`config.mk`:
```
export PLATFORM = asap7
export DESIGN_NAME = barrett_reduce_pipe_flat
export DESIGN_NICKNAME = d
export VERILOG_FILES = /design/src/rtl/modred_pkg.sv /design/src/rtl/barrett_reduce_pipe_if.sv /design/src/rtl/modred_final_sub.sv /design/src/rtl/barrett_reduce_pipe.sv /design/src/flat_wrapper.sv
export SDC_FILE = /design/constraint.sdc
export NUM_CORES = 1
export LEC_CHECK = 0
export BUFFER_PORTS_ARGS = -buffer_cell BUFx2_ASAP7_75t_R
export CAP_MARGIN = 20
export CELL_PAD_IN_SITES_DETAIL_PLACEMENT = 1
export CELL_PAD_IN_SITES_GLOBAL_PLACEMENT = 1
export CORE_ASPECT_RATIO = 0.6
export CORE_MARGIN = 3
export CORE_UTILIZATION = 35
export CORNER = TC
export DETAILED_ROUTE_END_ITERATION = 8
export PLACE_DENSITY_LB_ADDON = 0.1
export SYNTH_ARGS = -nofsm -noshare
export SYNTH_HDL_FRONTEND = slang
export SYNTH_SLANG_ARGS = --single-unit
```
`constraint.sdc`:
```
# times in ps, capacitances in fF
create_clock -name clk -period 1829 [get_ports clk]
set_input_delay 365.8 -clock clk [delete_from_list [all_inputs] [get_ports clk]]
set_output_delay 365.8 -clock clk [all_outputs]
set_load 1 [all_outputs]
```
`src/rtl/modred_pkg.sv`:
```
`default_nettype none
// ============================================================================
// Module   : modred_pkg
// Purpose  : Shared defaults, mode encodings and Barrett constant helper for
//            the modular reduction pipeline.
// Revision : 1.0 - initial pipelined Barrett release
// ============================================================================
package modred_pkg;

    localparam int unsigned MODRED_Q_WIDTH    = 23;
    localparam int unsigned MODRED_Q          = 8380417;
    localparam int unsigned MODRED_DATA_WIDTH = 2 * MODRED_Q_WIDTH;
    localparam int unsigned MODRED_TAG_WIDTH  = 4;

    localparam logic MODE_CANON  = 1'b0;
    localparam logic MODE_CENTER = 1'b1;

    // floor(2^(2k) / q); valid for k up to 31
    function automatic logic [63:0] barrett_mu(input logic [63:0] q, input int unsigned k);
        logic [63:0] num;
        num = 64'd1 << (2 * k);
        return num / q;
    endfunction

endpackage
`default_nettype wire

```
`src/rtl/barrett_reduce_pipe_if.sv`:
```
`default_nettype none
// ============================================================================
// Module   : barrett_reduce_pipe_if
// Purpose  : Operand-in / result-out valid-ready bundle for the reducer.
// Revision : 1.0 - initial pipelined Barrett release
// ============================================================================
interface barrett_reduce_pipe_if
    import modred_pkg::*;
#(
    parameter int unsigned DATA_WIDTH = MODRED_DATA_WIDTH,
    parameter int unsigned Q_WIDTH    = MODRED_Q_WIDTH,
    parameter int unsigned TAG_WIDTH  = MODRED_TAG_WIDTH
);

    logic                  in_valid;
    logic                  in_ready;
    logic [DATA_WIDTH-1:0] in_data;
    logic                  in_mode;
    logic [TAG_WIDTH-1:0]  in_tag;
    logic                  out_valid;
    logic                  out_ready;
    logic [Q_WIDTH:0]      out_data;
    logic [TAG_WIDTH-1:0]  out_tag;

    modport master (
        output in_valid, in_data, in_mode, in_tag, out_ready,
        input  in_ready, out_valid, out_data, out_tag
    );

    modport slave (
        input  in_valid, in_data, in_mode, in_tag, out_ready,
        output in_ready, out_valid, out_data, out_tag
    );

endinterface
`default_nettype wire

```
`src/rtl/modred_final_sub.sv`:
```
`default_nettype none
// ============================================================================
// Module   : modred_final_sub
// Purpose  : Final Barrett correction (r in [0,3Q) -> [0,Q)) and optional
//            centering into the signed symmetric range.
// Revision : 1.0 - initial pipelined Barrett release
// ============================================================================
module modred_final_sub
    import modred_pkg::*;
#(
    parameter int unsigned Q_WIDTH = MODRED_Q_WIDTH,
    parameter int unsigned Q       = MODRED_Q
) (
    input  wire logic [Q_WIDTH+1:0] i_r,
    input  wire logic               i_mode,
    output logic      [Q_WIDTH:0]   o_data
);

    localparam int unsigned       c_K         = Q_WIDTH;
    localparam logic [63:0]       c_Q_FULL    = 64'(Q);
    localparam logic [63:0]       c_2Q_FULL   = c_Q_FULL << 1;
    localparam logic [63:0]       c_HALF_FULL = (c_Q_FULL - 64'd1) >> 1;
    localparam logic [c_K+2:0]    c_Q1        = c_Q_FULL[c_K+2:0];
    localparam logic [c_K+2:0]    c_Q2        = c_2Q_FULL[c_K+2:0];
    localparam logic [c_K:0]      c_QC        = c_Q_FULL[c_K:0];
    localparam logic [c_K-1:0]    c_HALF      = c_HALF_FULL[c_K-1:0];

    logic [c_K+2:0] w_rx;
    logic [c_K+2:0] w_d1;
    logic [c_K+2:0] w_d2;
    logic [c_K-1:0] w_c;
    logic           w_unused;

    // one extra bit so the MSB of each difference acts as its sign
    assign w_rx = {1'b0, i_r};
    assign w_d1 = w_rx - c_Q1;
    assign w_d2 = w_rx - c_Q2;
    assign w_unused = ^{w_d1[c_K+1:c_K], w_d2[c_K+1:c_K]};

    always_comb begin
        w_c = i_r[c_K-1:0];
        if (!w_d2[c_K+2]) begin
            w_c = w_d2[c_K-1:0];
        end else if (!w_d1[c_K+2]) begin
            w_c = w_d1[c_K-1:0];
        end
    end

    always_comb begin
        o_data = {1'b0, w_c};
        if ((i_mode == MODE_CENTER) && (w_c > c_HALF)) begin
            o_data = {1'b0, w_c} - c_QC;
        end
    end

endmodule
`default_nettype wire

```
`src/rtl/barrett_reduce_pipe.sv`:
```
`default_nettype none
// ============================================================================
// Module   : barrett_reduce_pipe
// Purpose  : Fully pipelined Barrett reducer, x mod Q with 4-cycle latency,
//            one operand per cycle, global-stall valid/ready flow control.
// Revision : 1.0 - initial pipelined Barrett release
// ============================================================================
module barrett_reduce_pipe
    import modred_pkg::*;
#(
    parameter int unsigned Q_WIDTH    = MODRED_Q_WIDTH,
    parameter int unsigned Q          = MODRED_Q,
    parameter int unsigned DATA_WIDTH = MODRED_DATA_WIDTH,
    parameter int unsigned TAG_WIDTH  = MODRED_TAG_WIDTH
) (
    input wire logic             clk,
    input wire logic             rst,
    barrett_reduce_pipe_if.slave bus
);

    localparam int unsigned    c_K       = Q_WIDTH;
    localparam logic [63:0]    c_MU_FULL = barrett_mu(64'(Q), Q_WIDTH);
    localparam logic [63:0]    c_Q_FULL  = 64'(Q);
    localparam logic [c_K:0]   c_MU      = c_MU_FULL[c_K:0];
    localparam logic [c_K+1:0] c_Q_LO    = c_Q_FULL[c_K+1:0];

    logic                  w_en;
    logic [c_K:0]          w_q1;
    logic [2*c_K+1:0]      w_p;
    logic [c_K:0]          w_qh;
    logic [c_K+1:0]        w_m;
    logic [c_K+1:0]        w_r;
    logic [c_K:0]          w_final;
    logic                  w_unused;

    logic                  r_v0, r_v1, r_v2, r_v3;
    logic                  r_mode0, r_mode1, r_mode2, r_mode3;
    logic [TAG_WIDTH-1:0]  r_tag0, r_tag1, r_tag2, r_tag3;
    logic [DATA_WIDTH-1:0] r_x0;
    logic [c_K+1:0]        r_x1, r_x2;
    logic [2*c_K+1:0]      r_p1;
    logic [c_K+1:0]        r_m2;
    logic [c_K+1:0]        r_r3;
    logic                  r_out_valid;
    logic [c_K:0]          r_out_data;
    logic [TAG_WIDTH-1:0]  r_out_tag;

    assign w_en = !r_out_valid || bus.out_ready;

    // only the top K+1 bits of p and the low K+2 bits of x matter downstream
    assign w_q1     = r_x0[DATA_WIDTH-1:c_K-1];
    assign w_p      = {{(c_K+1){1'b0}}, w_q1} * {{(c_K+1){1'b0}}, c_MU};
    assign w_qh     = r_p1[2*c_K+1:c_K+1];
    assign w_m      = {1'b0, w_qh} * c_Q_LO;
    assign w_r      = r_x2 - r_m2;
    assign w_unused = ^{1'b0, r_p1[c_K:0]};

    modred_final_sub #(
        .Q_WIDTH (Q_WIDTH),
        .Q       (Q)
    ) u_final (
        .i_r    (r_r3),
        .i_mode (r_mode3),
        .o_data (w_final)
    );

    always_ff @(posedge clk) begin
        if (rst) begin
            r_v0        <= 1'b0;
            r_v1        <= 1'b0;
            r_v2        <= 1'b0;
            r_v3        <= 1'b0;
            r_mode0     <= 1'b0;
            r_mode1     <= 1'b0;
            r_mode2     <= 1'b0;
            r_mode3     <= 1'b0;
            r_tag0      <= '0;
            r_tag1      <= '0;
            r_tag2      <= '0;
            r_tag3      <= '0;
            r_x0        <= '0;
            r_x1        <= '0;
            r_x2        <= '0;
            r_p1        <= '0;
            r_m2        <= '0;
            r_r3        <= '0;
            r_out_valid <= 1'b0;
            r_out_data  <= '0;
            r_out_tag   <= '0;
        end else if (w_en) begin
            r_v0        <= bus.in_valid;
            r_x0        <= bus.in_data;
            r_mode0     <= bus.in_mode;
            r_tag0      <= bus.in_tag;

            r_v1        <= r_v0;
            r_p1        <= w_p;
            r_x1        <= r_x0[c_K+1:0];
            r_mode1     <= r_mode0;
            r_tag1      <= r_tag0;

            r_v2        <= r_v1;
            r_m2        <= w_m;
            r_x2        <= r_x1;
            r_mode2     <= r_mode1;
            r_tag2      <= r_tag1;

            r_v3        <= r_v2;
            r_r3        <= w_r;
            r_mode3     <= r_mode2;
            r_tag3      <= r_tag2;

            r_out_valid <= r_v3;
            r_out_data  <= w_final;
            r_out_tag   <= r_tag3;
        end
    end

    assign bus.in_ready  = w_en;
    assign bus.out_valid = r_out_valid;
    assign bus.out_data  = r_out_data;
    assign bus.out_tag   = r_out_tag;

endmodule
`default_nettype wire

```
`src/flat_wrapper.sv`:
```
// flat-port wrapper written by rule: the top's interface ports become plain ports
module barrett_reduce_pipe_flat import modred_pkg::*;
#(
    parameter int unsigned Q_WIDTH    = MODRED_Q_WIDTH,
    parameter int unsigned Q          = MODRED_Q,
    parameter int unsigned DATA_WIDTH = MODRED_DATA_WIDTH,
    parameter int unsigned TAG_WIDTH  = MODRED_TAG_WIDTH
)
  (clk, rst, bus_in_valid, bus_in_data, bus_in_mode, bus_in_tag, bus_out_ready, bus_in_ready, bus_out_valid, bus_out_data, bus_out_tag);
  barrett_reduce_pipe_if #(.DATA_WIDTH(DATA_WIDTH), .Q_WIDTH(Q_WIDTH), .TAG_WIDTH(TAG_WIDTH)) bus_i ();
  input wire logic clk;
  input wire logic rst;
  input wire logic [$bits(bus_i.in_valid)-1:0] bus_in_valid;
  input wire logic [$bits(bus_i.in_data)-1:0] bus_in_data;
  input wire logic [$bits(bus_i.in_mode)-1:0] bus_in_mode;
  input wire logic [$bits(bus_i.in_tag)-1:0] bus_in_tag;
  input wire logic [$bits(bus_i.out_ready)-1:0] bus_out_ready;
  output wire logic [$bits(bus_i.in_ready)-1:0] bus_in_ready;
  output wire logic [$bits(bus_i.out_valid)-1:0] bus_out_valid;
  output wire logic [$bits(bus_i.out_data)-1:0] bus_out_data;
  output wire logic [$bits(bus_i.out_tag)-1:0] bus_out_tag;
  assign bus_i.in_valid = bus_in_valid;
  assign bus_i.in_data = bus_in_data;
  assign bus_i.in_mode = bus_in_mode;
  assign bus_i.in_tag = bus_in_tag;
  assign bus_i.out_ready = bus_out_ready;
  assign bus_in_ready = bus_i.in_ready;
  assign bus_out_valid = bus_i.out_valid;
  assign bus_out_data = bus_i.out_data;
  assign bus_out_tag = bus_i.out_tag;
  barrett_reduce_pipe #(.Q_WIDTH(Q_WIDTH), .Q(Q), .DATA_WIDTH(DATA_WIDTH), .TAG_WIDTH(TAG_WIDTH)) u_core (.clk(clk), .rst(rst), .bus(bus_i));
endmodule
```
==> results of run 1 <==
routing by layer:
metal	up-vias	part of all wire, %	global-route usage, %
M1	5980	-	-
M2	9208	53	19.30
M3	663	35	9.366
M4	93	9.8	2.603
M5	0	2.5	1.037
M6	0	0	0
M7	-	0	0
synthesized netlist by cell type, types with 4 or more instances:
cell	count	area share (%)
AND2x2_ASAP7_75t_R	82	3.0
AND3x1_ASAP7_75t_R	31	1.1
AND4x1_ASAP7_75t_R	15	0.65
AND5x1_ASAP7_75t_R	4	0.20
AO21x1_ASAP7_75t_R	69	2.5
AO221x1_ASAP7_75t_R	10	0.62
AO22x1_ASAP7_75t_R	9	0.50
AO32x1_ASAP7_75t_R	12	0.59
AOI211x1_ASAP7_75t_R	5	0.37
AOI21x1_ASAP7_75t_R	26	1.3
AOI22x1_ASAP7_75t_R	5	0.31
BUFx2_ASAP7_75t_R	91	2.8
DFFHQNx1_ASAP7_75t_R	223	27
FAx1_ASAP7_75t_R	79	6.8
INVx1_ASAP7_75t_R	215	4.0
MAJx2_ASAP7_75t_R	51	2.8
NAND2x1_ASAP7_75t_R	182	6.7
NOR2x1_ASAP7_75t_R	51	1.9
NOR3x1_ASAP7_75t_R	6	0.41
OA211x2_ASAP7_75t_R	191	9.4
OA21x2_ASAP7_75t_R	51	2.2
OA22x2_ASAP7_75t_R	5	0.31
OA31x2_ASAP7_75t_R	6	0.55
OAI21x1_ASAP7_75t_R	9	0.44
OR2x2_ASAP7_75t_R	85	3.1
OR3x1_ASAP7_75t_R	53	2.0
OR4x1_ASAP7_75t_R	11	0.47
OR5x1_ASAP7_75t_R	6	0.30
XNOR2x2_ASAP7_75t_R	151	10
XOR2x2_ASAP7_75t_R	92	6.2
sequential cells by signal, summed over array words and instances, names as in the netlist:
signal,flops
u_core.r_v1,1
u_core.r_x2,25
u_core.r_tag2,4
u_core.r_mode1,1
u_core.bus.out_valid,1
u_core.r_mode0,1
u_core.bus.out_tag,4
u_core.r_x1,24
u_core.r_tag0,4
u_core.r_v0,1
u_core.r_mode2,1
u_core.r_p1,25
u_core.r_r3,25
u_core.r_tag3,4
u_core.r_v2,1
u_core.bus.out_data,24
u_core.r_x0,46
u_core.r_mode3,1
u_core.r_v3,1
u_core.r_tag1,4
u_core.r_m2,25
power by group:
group          switching (uW)  internal (uW)  total (uW)
registers                35.6            190         226
clock network            55.6           56.6         112
logic                     397            518         915
through the flow:
stage / setup WS [ps] / area [sq um]
final: 838.2 / 247.9
after global routing: 789.4 / 247.9
after CTS: 838.0 / 247.9
after detailed placement: 839.6 / 242.3
after global placement: 861.1 / 242.3
after floorplan: 951.7 / 237.1
worst min-delay path by stage:
stage                           startpoint                endpoint  slack [ps]
global placement    u_core.bus.out_data[1]  u_core.bus.out_data[1]          60
CTS                 u_core.bus.out_data[1]  u_core.bus.out_data[1]          61
finish              u_core.bus.out_data[1]  u_core.bus.out_data[1]          60
global route        u_core.bus.out_data[1]  u_core.bus.out_data[1]          64
detailed placement  u_core.bus.out_data[1]  u_core.bus.out_data[1]          59
floorplan                      u_core.r_v3    u_core.bus.out_valid          55
cell type report:
cell class                 count  area (sq um)  share of cell area, %
tap                          183         5.336                  2.153
inverter                     215         9.492                  3.829
clock inverter                 6        0.8019                 0.3235
timing repair buffer          91         6.794                  2.741
multi-input combinational   1306         155.7                  62.80
sequential                   223         65.03                  26.24
clock buffer                  18         4.753                  1.918
critical path: stages, from the launching register on:
cell and delay [ps]:
DFFHQNx1_ASAP7_75t_R 103, FAx1_ASAP7_75t_R 128, FAx1_ASAP7_75t_R 96, XNOR2x2_ASAP7_75t_R 43, FAx1_ASAP7_75t_R 37, INVx1_ASAP7_75t_R 17, FAx1_ASAP7_75t_R 62, FAx1_ASAP7_75t_R 108
INVx1_ASAP7_75t_R 37, FAx1_ASAP7_75t_R 87, AO32x1_ASAP7_75t_R 61, MAJx2_ASAP7_75t_R 32, AO32x1_ASAP7_75t_R 41, MAJx2_ASAP7_75t_R 32, AO32x1_ASAP7_75t_R 32, XNOR2x2_ASAP7_75t_R 30
OA211x2_ASAP7_75t_R 24
cells by family (layout without fill, tap and decap cells):
group | count (synthesis) | count (layout)
AO/OA/AOI/OAI | 403 | 403
XOR/XNOR | 244 | 244
adder cells (fa/ha/maj) | 130 | 130
buffers and inverters | 309 | 330
flip-flops | 223 | 223
AND/OR/NAND/NOR | 529 | 529
==> metrics, run 1 <==
setup clock skew after layout 9.089 ps; number of buffers inserted by hold repair at cts 0; TritonCTS clock tree built; nets in the synthesized netlist 1972; CTS Buffer Depth 3; nets 1985; Req. time, crit path 1898 ps; worst reg2reg path depth 16; vias per cell 7.808; outcome finished, final reports clean; asr flop ratio synth 0%; IR Drop Worst-Case VDD 3551 uV; post-synthesis average cell area 0.1290 sq um; maximum number of pins on one net before global-route repair 115; number of buffer cells added on primary ports 84; Ant. Diodes 0; final critical delay including setup and external delays 990.8 ps; Final Max Slew Viols 0; GP Congestion 0.5769; number of buffers inserted during clock tree synthesis 14; fin util 37.50%; worst hold margin 60.01 ps; fraction of the mapped netlist area in compound gates 19.50%; vias after detailed routing 15.94k; final wirelength 5843 um; Design Power 1253 uW; worst setup path startpoint u_core.r_p1[28]; worst hold path depth 1; critical path type flop to flop; commonest cells after routing, fill and taps aside 223 x DFFHQNx1_ASAP7_75t_R, 213 x INVx1_ASAP7_75t_R, 191 x OA211x2_ASAP7_75t_R; number of non-filler instances in the completed layout 2042; Hold/Removal Path Class flop to flop; synthesized cell area 237.1 sq um; sum of net half-perimeters after detailed placement 4586 um; critical path arrival 1060 ps; crit end category flop; Detailed Routing Iterations Pass 1 4; ratio of final minimum period to clock period 54.17%; first-pass GRT wire length 8596 um; number of remaining DRC errors 0; maximum operating frequency 1.009 GHz; fill cell instance count of the final layout 3816; largest family of logic cells by synthesized area simple AND/OR/NAND/NOR gates; Setup Fix Bufs, Post-CTS 0; area of the die 1036 sq um; WL M4 572 um; Startpoint Class flop; total placed cells including tap cells 2018; clock slew at the register clock pins of the worst setup and hold paths 18 ps; most common cell after layout, fill and taps aside DFFHQNx1_ASAP7_75t_R; Slew headroom 22.00%; Static Leak 0.2096 uW; die width 39.60 um; Primary FF master, synth DFFHQNx1_ASAP7_75t_R; destination of the critical timing path u_core.r_m2[24]; area of the placeable core 661.0 sq um; register bit count reported by yosys 223; CP max FO 9; setup TNS 0 ps; unrepaired setup endpoints after global routing no; violation count after the first detailed-routing iteration 476; ANT nets after route 0; M3 wire length 2048 um; Routed M2 length 3073 um; signed area change from the synthesized netlist to the final layout 4.551%; via count of the first global-routing pass 14.27k; number of top-level pins 85; layout cell share with drive strength beyond 1 45.02%; post-cts repair resize count 0; fraction of the yosys area taken by sequential cells 27.43%; initial cell density of the core 35.87%; RR Startpoint u_core.r_p1[28]; vertical extent of the die 26.16 um; count of H-tree levels built during CTS 1; simple-gate share of the synthesized area 20.02%; overall global routing resource usage 6.560%; CTS Root Cell BUFx8_ASAP7_75t_R; R2R Path End u_core.r_m2[24]; yosys warns 1; transition time of the tightest slew-check pin 249.6 ps; Unique masters post-synth 40; TritonCTS Sinks 223; sum of overflow across all layers after global routing 0; per-cell routed wire length 2.861 um; Mapped Cells 1838; standard-cell rows 73; adder and majority gate portion of the synthesized area 9.625%; latest clock arrival within the worst-skew pair 88 ps; number of max-cap violations 0; reg2reg setup slack 838 ps; Final setup viols 0; XOR/XNOR share of the synthesized area 16.51%; power per cell area 5054 nW/um^2; endpoints failing hold 0
Power figures use the tool's default switching activity.
==> run 2, diff against run 1 <==
==> constraint.sdc (replaced) <==
# times in ps, capacitances in fF
create_clock -name clk -period 1015 [get_ports clk]
set_input_delay 203 -clock clk [delete_from_list [all_inputs] [get_ports clk]]
set_output_delay 203 -clock clk [all_outputs]
set_load 1 [all_outputs]
==> metrics, run 2 (synthesis gave the netlist of run 1 again) <==
outcome finished, final reports clean; transition time of the tightest slew-check pin 234.3 ps (-15.26 ps); maximum number of pins on one net before global-route repair 119 (+3.5%); Hold/Removal Path Class flop to flop; worst setup path startpoint u_core.r_p1[27]; storage element area 65.03 sq um (unchanged); final critical delay including setup and external delays 955.7 ps (-35.18 ps); setup clock skew after layout 10.13 ps (+1.036 ps); ratio of final minimum period to clock period 94.15% (+40 points); signed area change from the synthesized netlist to the final layout 5.295%; critical path arrival 1027 ps (-33 ps); Slew headroom 26.77% (+4.8 points); number of top-level pins 85 (unchanged); Crit path top cell by count FAx1_ASAP7_75t_R; overall global routing resource usage 6.627% (+0.067 points); most common cell after layout, fill and taps aside DFFHQNx1_ASAP7_75t_R; count of H-tree levels built during CTS 1 (unchanged); fill cell instance count of the final layout 3810 (-0.16%); Final setup viols 0 (unchanged); power per cell area 9137 nW/um^2 (+81%); nets 1993 (+0.40%); number of buffers inserted by hold repair at cts 0 (unchanged); number of remaining DRC errors 0 (unchanged); reg2reg setup slack 59 ps (-779 ps); number of buffer cells added on primary ports 84 (unchanged); die width 39.60 um (unchanged); per-cell routed wire length 2.882 um (+0.70%); Startpoint Class flop; GP Congestion 0.5816 (+0.81%); ANT nets after route 0 (unchanged); peak per-stage delay on the critical path 138 ps (+10 ps); flip-flop count of the largest register, all copies and words added 46 (unchanged); number of max-cap violations 0 (unchanged); vertical extent of the die 26.16 um (unchanged); unrepaired setup endpoints after global routing no; number of buffers inserted during clock tree synthesis 15 (+1); CTS Buffer Depth 3 (unchanged); sum of net half-perimeters after detailed placement 4580 um (-0.13%); launch point of the worst hold path u_core.bus.out_data[1]; maximum operating frequency 1.046 GHz (+3.7%); layout cell share with drive strength beyond 1 45.29% (+0.26 points); Design Power 2281 uW (+82%); TritonCTS clock tree built; vias per cell 7.792 (-0.21%); latest clock arrival within the worst-skew pair 88 ps (about the same); violation count after the first detailed-routing iteration 460 (-3.4%); CP max FO 8 (-1); TritonCTS Sinks 223 (unchanged); top register by number of flip-flops u_core.r_x0; slowest stage cell, crit path FAx1_ASAP7_75t_R; IR Drop Worst-Case VDD 6082 uV (+71%); RR Startpoint u_core.r_p1[27]; critical path type flop to flop; clock slew at the register clock pins of the worst setup and hold paths 18 ps (about the same); area of the die 1036 sq um (unchanged); commonest cells after routing, fill and taps aside 223 x DFFHQNx1_ASAP7_75t_R, 213 x INVx1_ASAP7_75t_R, 191 x OA211x2_ASAP7_75t_R; crit end category flop; sum of overflow across all layers after global routing 0 (unchanged); final wirelength 5910 um (+1.1%); Req. time, crit path 1086 ps (-812 ps); setup TNS 0 ps (unchanged); CTS Root Cell BUFx8_ASAP7_75t_R; first-pass GRT wire length 8634 um (+0.44%); Ant. Diodes 0 (unchanged); Static Leak 0.2127 uW (+1.5%); area of the placeable core 661.0 sq um (unchanged); endpoints failing hold 0 (unchanged); series of cell instances along the critical path FAx1 -> INVx1 -> OA21x2 -> OR2x2 -> FAx1 -> FAx1 -> FAx1 -> NAND2x1 -> FAx1 -> AO32x1 -> MAJx2 -> AO32x1 -> MAJx2 -> AO32x1 -> XNOR2x2 -> OA211x2; via count of the first global-routing pass 14.15k (-0.89%); standard-cell rows 73 (unchanged); area occupied by multi-input gates 155.7 sq um (unchanged); initial cell density of the core 35.87% (unchanged); vias after detailed routing 15.98k (+0.23%); Detailed Routing Iterations Pass 1 4 (unchanged); Final Max Slew Viols 0 (unchanged)
[run 2: layer usage]
layer | global-route usage [%] | wire [um] | share of wire (%) | up-vias
M2 | 19.17 | 3085 | 52 | 9231
M4 | 2.899 | 591 | 10 | 99
M3 | 9.569 | 2090 | 35 | 650
M6 | 0 | 0 | 0 | 0
M1 | - | - | - | 6001
M5 | 1.006 | 143 | 2.4 | 0
M7 | 0 | 0 | 0 | -
[run 2: where the power goes]
| part | total, uW | internal, uW | switching (uW) |
|---|---|---|---|
| clock network | 214 | 109 | 105 |
| logic | 1660 | 937 | 726 |
| registers | 404 | 343 | 61.3 |
[run 2: critical path, delay by kind of cell (launching register included)]
kind            cells  cell delay [ps]
buf+inv             1               47
fa+ha+maj           7              517
compound gates      5              192
xor+xnor            1               30
simple gates        2               57
flops               1               97
[run 2: final cells by class]
cell class,instances,share of cell area [%]
well taps,183,2.138
repair buffers,98,3.177
multi-input cells,1306,62.36
flip-flops and latches,223,26.05
clock inverters,6,0.4205
clock buffers,20,2.056
inverters,215,3.802
[run 2: stage by stage]
stage	setup WS [ps]	cells	cell area, sq um	hold WS [ps]	util (%)
detailed placement	38.15	2022	242.8	60.07	36.74
floorplan	137.7	1838	237.1	54.52	-
CTS	35.15	2048	249.0	61.14	37.67
global placement	61.62	2022	242.8	60.16	36.74
global route	15.45	2051	249.6	64.65	37.77
finish	59.35	2051	249.6	60.51	37.77
[run 2: final timing paths]
check,end,cells past startpoint
setup / recovery,u_core.r_m2[24],16
hold / removal,u_core.bus.out_data[1],1
setup reg to reg,u_core.r_m2[24],16
hold reg to reg,u_core.bus.out_data[1],1
[run 2: repair_timing]
action	4_1_cts	5_1_grt
endpoints found under the setup margin	0	1
setup buffers	0	2
resized for setup	0	0
==> run 3, diff against run 2 <==
--- a/config.mk
+++ b/config.mk
@@ -15,6 +15,7 @@
 export CORNER = TC
 export DETAILED_ROUTE_END_ITERATION = 8
 export PLACE_DENSITY_LB_ADDON = 0.1
+export SLEW_MARGIN = 20
 export SYNTH_ARGS = -nofsm -noshare
 export SYNTH_HDL_FRONTEND = slang
 export SYNTH_SLANG_ARGS = --single-unit
==> constraint.sdc (replaced) <==
# times in ps, capacitances in fF
create_clock -name clk -period 1170 [get_ports clk]
set_input_delay 234 -clock clk [delete_from_list [all_inputs] [get_ports clk]]
set_output_delay 234 -clock clk [all_outputs]
set_load 1 [all_outputs]
==> metrics, run 3 (synthesis gave the netlist of run 1 again) <==
M2 Track Usage GR 19.18% (about the same); CTS Buffer Depth 3 (unchanged); GP Congestion 0.5725 (-1.6%); maximum number of pins on one net before global-route repair 130 (+9.2%); Bufs and invs on worst path 2 (+1); post-place instance area 242.4 sq um (-0.18%); Setup Fix Bufs, Post-CTS 0 (unchanged); CTS Root Cell BUFx8_ASAP7_75t_R; endpoints failing hold 0 (unchanged); setup clock skew after layout 9.196 ps (-0.9295 ps); standard-cell rows 73 (unchanged); critical path type flop to flop; per-cell routed wire length 2.867 um (-0.51%); nets 1987 (-0.30%); overall global routing resource usage 6.587% (-0.040 points); final critical delay including setup and external delays 990.5 ps (+34.86 ps); slowest stage cell, crit path FAx1_ASAP7_75t_R; number of buffers inserted during clock tree synthesis 14 (-1); GRT busiest layer M2; violation count after the first detailed-routing iteration 452 (-1.7%); Slew headroom 35.42% (+8.7 points); final wirelength 5860 um (-0.85%); latest clock arrival within the worst-skew pair 88 ps (about the same); via count of the first global-routing pass 14.37k (+1.6%); Crit path top cell by count FAx1_ASAP7_75t_R; signed area change from the synthesized netlist to the final layout 5.228% (about the same); layout cell share with drive strength beyond 1 45.08% (-0.21 points); Req. time, crit path 1239 ps (+153 ps); fin util 37.74% (about the same); IR Drop Worst-Case VDD 6002 uV (-1.3%); sum of overflow across all layers after global routing 0 (unchanged); Static Leak 0.2138 uW (+0.48%); CP max FO 9 (+1); top register by number of flip-flops u_core.r_x0; area of the die 1036 sq um (unchanged); Ant. Diodes 0 (unchanged); commonest cells after routing, fill and taps aside 223 x DFFHQNx1_ASAP7_75t_R, 213 x INVx1_ASAP7_75t_R, 191 x OA211x2_ASAP7_75t_R; worst hold margin 59.72 ps (-0.7858 ps); initial cell density of the core 35.87% (unchanged); number of max-cap violations 0 (unchanged); global-route M3 utilization 9.440% (-0.13 points); summed area of non-filler cells in the final layout 249.5 sq um (about the same); vias after detailed routing 15.96k (-0.12%); sum of net half-perimeters after detailed placement 4548 um (-0.71%); first-pass GRT wire length 8634 um (unchanged); transition time of the tightest slew-check pin 206.6 ps (-27.69 ps); critical path arrival 1060 ps (+33 ps); crit end category flop; Final Max Slew Viols 0 (unchanged); Hold/Removal Path Class flop to flop; series of cell instances along the critical path FAx1 -> FAx1 -> XNOR2x2 -> FAx1 -> INVx1 -> FAx1 -> FAx1 -> INVx1 -> FAx1 -> AO32x1 -> MAJx2 -> AO32x1 -> MAJx2 -> AO32x1 -> XNOR2x2 -> OA211x2; unrepaired setup endpoints after global routing no; M4 layer usage reported by global route 2.768% (-0.13 points); Final setup viols 0 (unchanged); vertical extent of the die 26.16 um (unchanged); vias per cell 7.809 (+0.22%); number of remaining DRC errors 0 (unchanged); die width 39.60 um (unchanged); ratio of final minimum period to clock period 84.66% (-9.5 points); cell family contributing the most delay on the critical path adder cells; post-cts repair resize count 0 (unchanged); most common cell after layout, fill and taps aside DFFHQNx1_ASAP7_75t_R; ANT nets after route 0 (unchanged); power per cell area 7879 nW/um^2 (-14%); area of the placeable core 661.0 sq um (unchanged); number of buffers inserted by hold repair at cts 0 (unchanged); Startpoint Class flop; clock slew at the register clock pins of the worst setup and hold paths 18 ps (about the same); outcome finished, final reports clean; peak per-stage delay on the critical path 128 ps (-10 ps); TritonCTS clock tree built; number of buffer cells added on primary ports 84 (unchanged); Detailed Routing Iterations Pass 1 4 (unchanged); TritonCTS Sinks 223 (unchanged); number of top-level pins 85 (unchanged); flip-flop count of the largest register, all copies and words added 46 (unchanged); setup TNS 0 ps (unchanged); maximum operating frequency 1.010 GHz (-3.5%); count of H-tree levels built during CTS 1 (unchanged)
run 3: cell count changes in the layout (fill, tap and decap cells not counted), moves of 2 or more:
cell | previous run | this run
BUFx10_ASAP7_75t_R | 3 | 1
BUFx2_ASAP7_75t_R | 84 | 86
BUFx24_ASAP7_75t_R | 1 | 4
BUFx3_ASAP7_75t_R | 10 | 2
BUFx6f_ASAP7_75t_R | 2 | 4
CKINVDCx5p33_ASAP7_75t_R | 2 | 0
run 3: final timing paths:
check / cells after the start / endpoint / slack, ps / from
setup / recovery: 16 / u_core.r_m2[24] / 179 / u_core.r_p1[28]
hold / removal: 1 / u_core.bus.out_data[1] / 60 / u_core.bus.out_data[1]
setup reg to reg: 16 / u_core.r_m2[24] / 179 / u_core.r_p1[28]
hold reg to reg: 1 / u_core.bus.out_data[1] / 60 / u_core.bus.out_data[1]
run 3: per-layer routing:
metal  share of wire, %  routed length, um  up-vias
M6                    0                  0        0
M5                  2.6                152        2
M1                    -                  -     5988
M4                   10                590       90
M2                   52               3064     9197
M3                   35               2052      685
M7                    0                  0        -
run 3: layout make-up:
type                            count  area [sq um]
Timing Repair Buffer               93         8.194
Multi-Input combinational cell   1306         155.7
Clock inverter                      2        0.4520
Fill cell                        3770         411.5
Clock buffer                       22         5.307
Sequential cell                   223         65.03
Tap cell                          183         5.336
Inverter                          215         9.492
run 3: per-stage QoR:
stage	cells	worst slack, ps	total power, uW
CTS	2041	176.5	1980
global route	2044	140.8	2051
global placement	2017	196.9	1782
finish	2044	179.5	1966
detailed placement	2017	178.0	1801
floorplan	1838	292.7	1653
run 3: worst register-to-register path, stage by stage (launching register included):
cell and delay [ps]:
DFFHQNx1_ASAP7_75t_R 104, FAx1_ASAP7_75t_R 129, FAx1_ASAP7_75t_R 93, XNOR2x2_ASAP7_75t_R 43, FAx1_ASAP7_75t_R 38, INVx1_ASAP7_75t_R 18, FAx1_ASAP7_75t_R 61, FAx1_ASAP7_75t_R 110
INVx1_ASAP7_75t_R 37, FAx1_ASAP7_75t_R 88, AO32x1_ASAP7_75t_R 61, MAJx2_ASAP7_75t_R 32, AO32x1_ASAP7_75t_R 40, MAJx2_ASAP7_75t_R 33, AO32x1_ASAP7_75t_R 32, XNOR2x2_ASAP7_75t_R 30
OA211x2_ASAP7_75t_R 24
run 3: power breakdown:
part	switching, uW	leakage (uW)	internal, uW
clock	86.0	0.00841	94.9
combinational	622	0.155	810
sequential	55.2	0.0502	297
